### config.mk
export PLATFORM = asap7
export DESIGN_NAME = umi_packet_codec
export DESIGN_NICKNAME = d
export VERILOG_FILES = /design/src/rtl/umi_packet_codec.sv
export SDC_FILE = /design/constraint.sdc
export NUM_CORES = 2
export LEC_CHECK = 0
export ABC_AREA = 1
export BUFFER_PORTS_ARGS = -buffer_cell BUFx2_ASAP7_75t_R
export CAP_MARGIN = 20
export CORE_AREA = 1 1 44.8 45
export CORNER = WC
export DETAILED_ROUTE_END_ITERATION = 7
export DIE_AREA = 0 0 45.8 46
export MAX_ROUTING_LAYER = M5
export SYNTH_ARGS = -nofsm -noshare
export SYNTH_HDL_FRONTEND = slang
export SYNTH_SLANG_ARGS = --single-unit
### constraint.sdc
# times in ps, capacitances in fF
create_clock -name clk -period 380 [get_ports clk]
set_input_delay 19 -clock clk [delete_from_list [all_inputs] [get_ports clk]]
set_output_delay 19 -clock clk [all_outputs]
set_load 2 [all_outputs]
### src/rtl/umi_packet_codec.sv
// Registered UMI packet codec: independent pack and unpack paths, one register stage each.
// Optional size checking is enabled by defining UMI_CODEC_SIZE_CHECK_EN (adds pk_err/up_err).
module umi_packet_codec #(
    parameter bit RESET_CLEAR = 1'b1
) (
    input  logic         clk,
    input  logic         rst,
    input  logic         pk_valid,
    input  logic         pk_write,
    input  logic [6:0]   pk_command,
    input  logic [3:0]   pk_size,
    input  logic [19:0]  pk_options,
    input  logic         pk_burst,
    input  logic [63:0]  pk_dstaddr,
    input  logic [63:0]  pk_srcaddr,
    input  logic [255:0] pk_data,
    output logic [255:0] pk_packet,
    output logic         pk_packet_valid,
`ifdef UMI_CODEC_SIZE_CHECK_EN
    output logic         pk_err,
    output logic         up_err,
`endif
    input  logic         up_valid,
    input  logic [255:0] up_packet,
    input  logic         up_burst,
    output logic         up_out_valid,
    output logic         up_write,
    output logic [6:0]   up_command,
    output logic [3:0]   up_size,
    output logic [19:0]  up_options,
    output logic [63:0]  up_dstaddr,
    output logic [63:0]  up_srcaddr,
    output logic [255:0] up_data
);

    logic [255:0] pk_packet_d, pk_packet_q;
    logic         pk_valid_q;

    logic         up_valid_q;
    logic         up_write_d, up_write_q;
    logic [6:0]   up_command_d, up_command_q;
    logic [3:0]   up_size_d, up_size_q;
    logic [19:0]  up_options_d, up_options_q;
    logic [63:0]  up_dstaddr_d, up_dstaddr_q;
    logic [63:0]  up_srcaddr_d, up_srcaddr_q;
    logic [255:0] up_data_d, up_data_q;

    // Burst packets carry raw data only; header fields are not encoded.
    always_comb begin
        pk_packet_d = pk_data;
        if (!pk_burst) begin
            pk_packet_d = {pk_data[95:0], pk_srcaddr, pk_dstaddr,
                           pk_options, pk_size, pk_command, pk_write};
        end
    end

    always_comb begin
        up_write_d   = 1'b0;
        up_command_d = '0;
        up_size_d    = '0;
        up_options_d = '0;
        up_dstaddr_d = '0;
        up_srcaddr_d = '0;
        up_data_d    = up_packet;
        if (!up_burst) begin
            up_write_d   = up_packet[0];
            up_command_d = up_packet[7:1];
            up_size_d    = up_packet[11:8];
            up_options_d = up_packet[31:12];
            up_dstaddr_d = up_packet[95:32];
            up_srcaddr_d = up_packet[159:96];
            up_data_d    = {160'b0, up_packet[255:160]};
        end
    end

    always_ff @(posedge clk) begin
        if (rst) begin
            pk_valid_q <= 1'b0;
            if (RESET_CLEAR) pk_packet_q <= '0;
        end else begin
            pk_valid_q <= pk_valid;
            if (pk_valid) pk_packet_q <= pk_packet_d;
        end
    end

    // With RESET_CLEAR = 0 the field registers keep their contents through reset.
    always_ff @(posedge clk) begin
        if (rst) begin
            up_valid_q <= 1'b0;
            if (RESET_CLEAR) begin
                up_write_q   <= 1'b0;
                up_command_q <= '0;
                up_size_q    <= '0;
                up_options_q <= '0;
                up_dstaddr_q <= '0;
                up_srcaddr_q <= '0;
                up_data_q    <= '0;
            end
        end else begin
            up_valid_q <= up_valid;
            if (up_valid) begin
                up_write_q   <= up_write_d;
                up_command_q <= up_command_d;
                up_size_q    <= up_size_d;
                up_options_q <= up_options_d;
                up_dstaddr_q <= up_dstaddr_d;
                up_srcaddr_q <= up_srcaddr_d;
                up_data_q    <= up_data_d;
            end
        end
    end

`ifdef UMI_CODEC_SIZE_CHECK_EN
    logic pk_err_q, up_err_q;

    // Size above 3 means more than 8 bytes, which the header data field cannot describe.
    always_ff @(posedge clk) begin
        if (rst) begin
            pk_err_q <= 1'b0;
            up_err_q <= 1'b0;
        end else begin
            pk_err_q <= pk_valid && !pk_burst && (pk_size > 4'd3);
            up_err_q <= up_valid && !up_burst && (up_packet[11:8] > 4'd3);
        end
    end

    assign pk_err = pk_err_q;
    assign up_err = up_err_q;
`endif

    assign pk_packet       = pk_packet_q;
    assign pk_packet_valid = pk_valid_q;
    assign up_out_valid    = up_valid_q;
    assign up_write        = up_write_q;
    assign up_command      = up_command_q;
    assign up_size         = up_size_q;
    assign up_options      = up_options_q;
    assign up_dstaddr      = up_dstaddr_q;
    assign up_srcaddr      = up_srcaddr_q;
    assign up_data         = up_data_q;

endmodule

==> Word level (Yosys, flattened, before mapping) <==
Cells that the tools add are included.
{ "word_totals": {"out_inout_bits": 674, "inputBits": 678, "ff_bits": 674} }
{ "op_classes": {"mux": 8} }
{ "ops": {"columns": ["cell", "n"], "rows": [
  ["2-to-1 mux 256 bit", 2],
  ["2-to-1 mux 64 bit", 2],
  ["2-to-1 mux 20 bit", 1],
  ["2-to-1 mux 7 bit", 1],
  ["2-to-1 mux 4 bit", 1],
  ["2-to-1 mux 1 bit", 1]
]} }

==> Longest topological paths before layout <==
{ "logic_depth": {"ltp_word": 1, "depth_mapped": 7, "mapped_depth_nobuf": 4} }

==> Least setup slack after synthesis <==
OpenSTA, ideal clock, no wires.
{ "synth_timing": {"path_type": "input -> register", "startpoint": "in rst", "endpoint": "reg up_command_q[0], in the netlist up_command[0]", "t_required_ps": 350.1, "n_path_buf": 4, "arrival_time_ps": 204.9, "path_slack_ps": 145.2, "setup_time_ps": 29.9, "cell_stages": 5, "cell_sequence": "BUFx3 BUFx3 BUFx4f BUFx3 AOI21x1"} }
{ "synth_rtl": {"columns": ["item", "line", "text"], "rows": [
  ["from (decl)", "7", "input logic rst,"],
  ["to (signal assigned)", "103", "up_command_q <= up_command_d;"],
  ["to (decl)", "41", "logic [6:0] up_command_d, up_command_q;"]
]} }
No word-level cell between the ends.

==> Worst setup path after layout <==
{ "layout_timing": {"startpoint": "reg pk_packet_q[238], in the netlist pk_packet[238]", "endpoint": "out pk_packet[238]"} }
{ "layout_rtl": {"columns": ["item", "line", "text"], "rows": [
  ["from (decl)", "36", "logic [255:0] pk_packet_d, pk_packet_q;"],
  ["from (signal assigned)", "82", "if (pk_valid) pk_packet_q <= pk_packet_d;"],
  ["to (decl)", "17", "output logic [255:0] pk_packet,"]
]} }
No word-level cell between the ends.

==> results.txt <==
- The worst register-to-register path ends at up_data[58].
- Via count of the first global-routing pass: 42400
* Syn_nets: 4691
- Iteration count of the initial detailed-routing pass: 6
* Post CTS Setup Buffer Count: 0
* DRC marker count from the first detailed-route iteration: 638
- The die covers 2110 um2.
* Reg power frac: 38.8%
- N_diodes: 0
- Grt total ovfl: 0
* Total number of placement rows: about 160
- Counting flops and latches in the post-synthesis netlist gives between 600 and 700.
- The worst register-to-register path has a setup slack of ~140 ps.
* Internal power component: 3.36 mW
* Top achievable clock speed: between 3 and 4 GHz
* Worst hold path endpoint: pk_packet[18]
* Post-DP HPWL: approximately 16000 um
- Synthesis produced around 4000 cells.
- Pin count of the biggest net entering global routing: 53
- By area the synthesized netlist is led by DFFHQNx1 (40%), AOI21x1 (25%), NAND2x1 (18%), INVx1 (6.1%), AO21x1 (4.6%).
* WL per Instance: roughly 2.6 um
* Final Routed Wirelength: around 21000 um
- Aggregate negative setup slack: 0 ps
- Mapped cell area: 487 um2
- Later-pin clock latency in the skew report: around 130 ps
- Max-cap violations in this run came to 0.
* Setup repair after global routing missed its margin: false
- # H-tree levels: 2
- TritonCTS clock tree: built
- Die extent in x: 45.8 um
- Gates resized, CTS repair: 0
- Measured against its own limit, the worst slew margin works out to between 20% and 30%.
- After synthesis, flip-flops and latches occupy between 40% and 50% of the total area.
- Final-report hold violation count: 0
- In this run the remaining antenna-violating nets after routing total 0.
* Total track usage: around 14%
- STA classifies the critical path endpoint as an output pin.
* Critical path peak fanout: 2
- The clock passes through at most 3 buffers.
* Final Wtd Congestion: 0.723
* Total of endpoints with negative setup slack in the final report: 0
* Worst Reg2Reg Path Length in Cells: 5
- Chip height: around 46 um
* Placeable Area: roughly 1900 um2
- For the pin with the worst max-slew slack, the measured transition is 245 ps.
- Worst vdd ir: 4.42 mV
- Final std cell area, no fill: ~790 um2
- Once the floorplan was initialized, standard cells occupied between 20% and 30% of the core.
- Of the cells placed in the final design, the portion with a size suffix greater than 1 is between 50% and 60%.
- Wire segments on M3 add up to between 10000 and 15000 um in the final route.
- The count of pins over their slew limit was 0.
- Of the total power, the share spent switching nets is between 20% and 30%.
- Synthesis instantiated 14 different standard cells from the library.
- Detailed routing placed a total of 2830 um of wire on M4.
* Static Leakage: slightly below 10000 nW
- For this block, wires on M2 add up to about 6400 um.
- The clock arrives with 0 ps of skew.
- The min-delay analysis places its worst path in the category input port to flop.
- Path type of the worst setup path: flop to output pin
* Count of vias placed by the detailed router: 51800
- Using the TritonRoute via totals, the vias-per-cell ratio works out to around 6.4.
* Average cell area after synthesis: around 0.12 um2
- Post-route fraction of the period consumed by the critical path: approximately 88%
- Min-delay src: pk_data[18]
- Combinational logic burns between 20% and 30% of the power.
- Area share of the largest cell type after synthesis: about 40%
* Post-layout net count: 8401
- The flow ran to the end, but the final reports show violations.
- Data arrival time of the critical path: between 300 and 400 ps
- The final reports fail on design-rule violations.
- Leaving out fill and tap cells, the most frequent cell in the layout is BUFx2.
* # clock sinks: roughly 670
* Net load switching power: 1.30 mW
* Total power per unit cell area: between 5000 and 6000 nW/um2
- After clock tree synthesis, the clock-pin slew on the worst setup and hold paths is 24 ps.
- The tree is rooted in a BUFx16f.
- The share of total power dissipated in the clock network is a little over a third.
* Number of instances on the worst hold path: 5
- Count of input and output buffers: 1351
- Of all cell types, the one taking the most synthesized area is DFFHQNx1.
- Startpoint types: flop
- In this run the critical register-to-register path is launched from up_data[58].
- Global-route wire length before repair: ~27000 um
- In this run the count of I/O pins placed on the die edge is 1352.
- In the layout the commonest cells are BUFx2 (3860), AOI21x1 (1024), NAND2x1 (992).
- After detailed placement, the total cell area comes to 589 um2.
- For this design, the CTS-stage hold fixing added about 1100 buffers.
- After layout, the minimum clock period comes to ~330 ps.
* Signed area change from the synthesized netlist to the final layout: 62.7%
- For this run, design rule violations remaining after detail routing come to 2.
* Inserted Clock Buffers: between 40 and 50
- For this run, the number of Yosys warnings is 1.
* Endpoint required time on the critical path: roughly 360 ps
==> synth_stat cells <==
cell	number
AOI21x1	1024
NAND2x1	992
DFFHQNx1	674
INVx1	674
AO21x1	256
BUFx2	206
NOR2x1	98
BUFx3	57
BUFx4f	22
BUFx6f	5
INVx2	2
AND2x4	1
INVx4	1
NOR2x2	1
==> kinds of logic (layout without fill, tap and decap cells) <==
family | after synthesis | in the layout | synth area share, %
buffers and inverters | 967 | 4707 | 10.9
AND/OR/NAND/NOR | 1092 | 1092 | 19.6
AO/OA/AOI/OAI | 1280 | 1280 | 29.1
flip-flops | 674 | 674 | 40.4
==> through the flow <==
stage / util (%) / instances / total power [mW] / setup WS, ps / hold slack, ps
2_1_floorplan: - / 4013 / 2.34 / 145 / 31.8
3_3_place_gp: 30.8 / 5616 / 2.67 / 29.1 / 60.0
3_5_place_dp: 30.8 / 5616 / 2.67 / 26.6 / 60.9
4_1_cts: 36.4 / 6832 / 4.47 / 35.0 / -86.6
5_1_grt: 41.4 / 8159 / 4.77 / 38.0 / -0.292
6_report: 41.4 / 8159 / 4.66 / 47.4 / 1.29
==> power groups by stage <==
stage	registers, mW	logic (mW)	clock network (mW)
floorplan	1.85	0.488	0
global placement	1.86	0.810	0
detailed placement	1.86	0.812	0
CTS	1.81	0.983	1.68
global route	1.82	1.23	1.73
finish	1.81	1.18	1.67
==> how the worst max path moves through the flow <==
| stage | start | endpoint | slack, ps | cells after the start |
|---|---|---|---|---|
| after global placement | up_valid | up_data[94] | 29 | 7 |
| after floorplan | rst | up_command[0] | 145 | 5 |
| after CTS | pk_packet[253] | pk_packet[253] | 35 | 2 |
| after detailed placement | up_valid | up_srcaddr[36] | 27 | 7 |
| after global routing | pk_packet[75] | pk_packet[75] | 38 | 2 |
| final | pk_packet[238] | pk_packet[238] | 47 | 2 |
==> worst max-delay path, stage by stage (launching register included) <==
cell      delay (ps)
DFFHQNx1          91
INVx1             45
BUFx2             46
==> sequential cells by signal, indices dropped and copies added (netlist names), 4 cells and up <==
signal	count
up_options	20
pk_packet	256
up_dstaddr	64
up_size	4
up_srcaddr	64
up_command	7
up_data	256
==> layer usage <==
layer  vias to the layer above  track usage [%]  part of all wire [%]
M5                           0             4.29                   6.5
M7                           -                -                     0
M2                       27300             20.5                    30
M6                           0                -                     0
M1                       19800                -                     -
M3                        3871             22.2                    50
M4                         888             5.89                    13
==> layout make-up <==
| type | instances | area [um2] |
|---|---|---|
| sequential | 674 | 197 |
| fill | 8785 | 1120 |
| tap | 406 | 11.8 |
| clock inverter | 9 | 1.36 |
| multi-input combinational | 2372 | 237 |
| inverter | 677 | 29.9 |
| timing repair buffer | 3956 | 293 |
| clock buffer | 65 | 22.0 |
(Power assumes the default switching activity.)
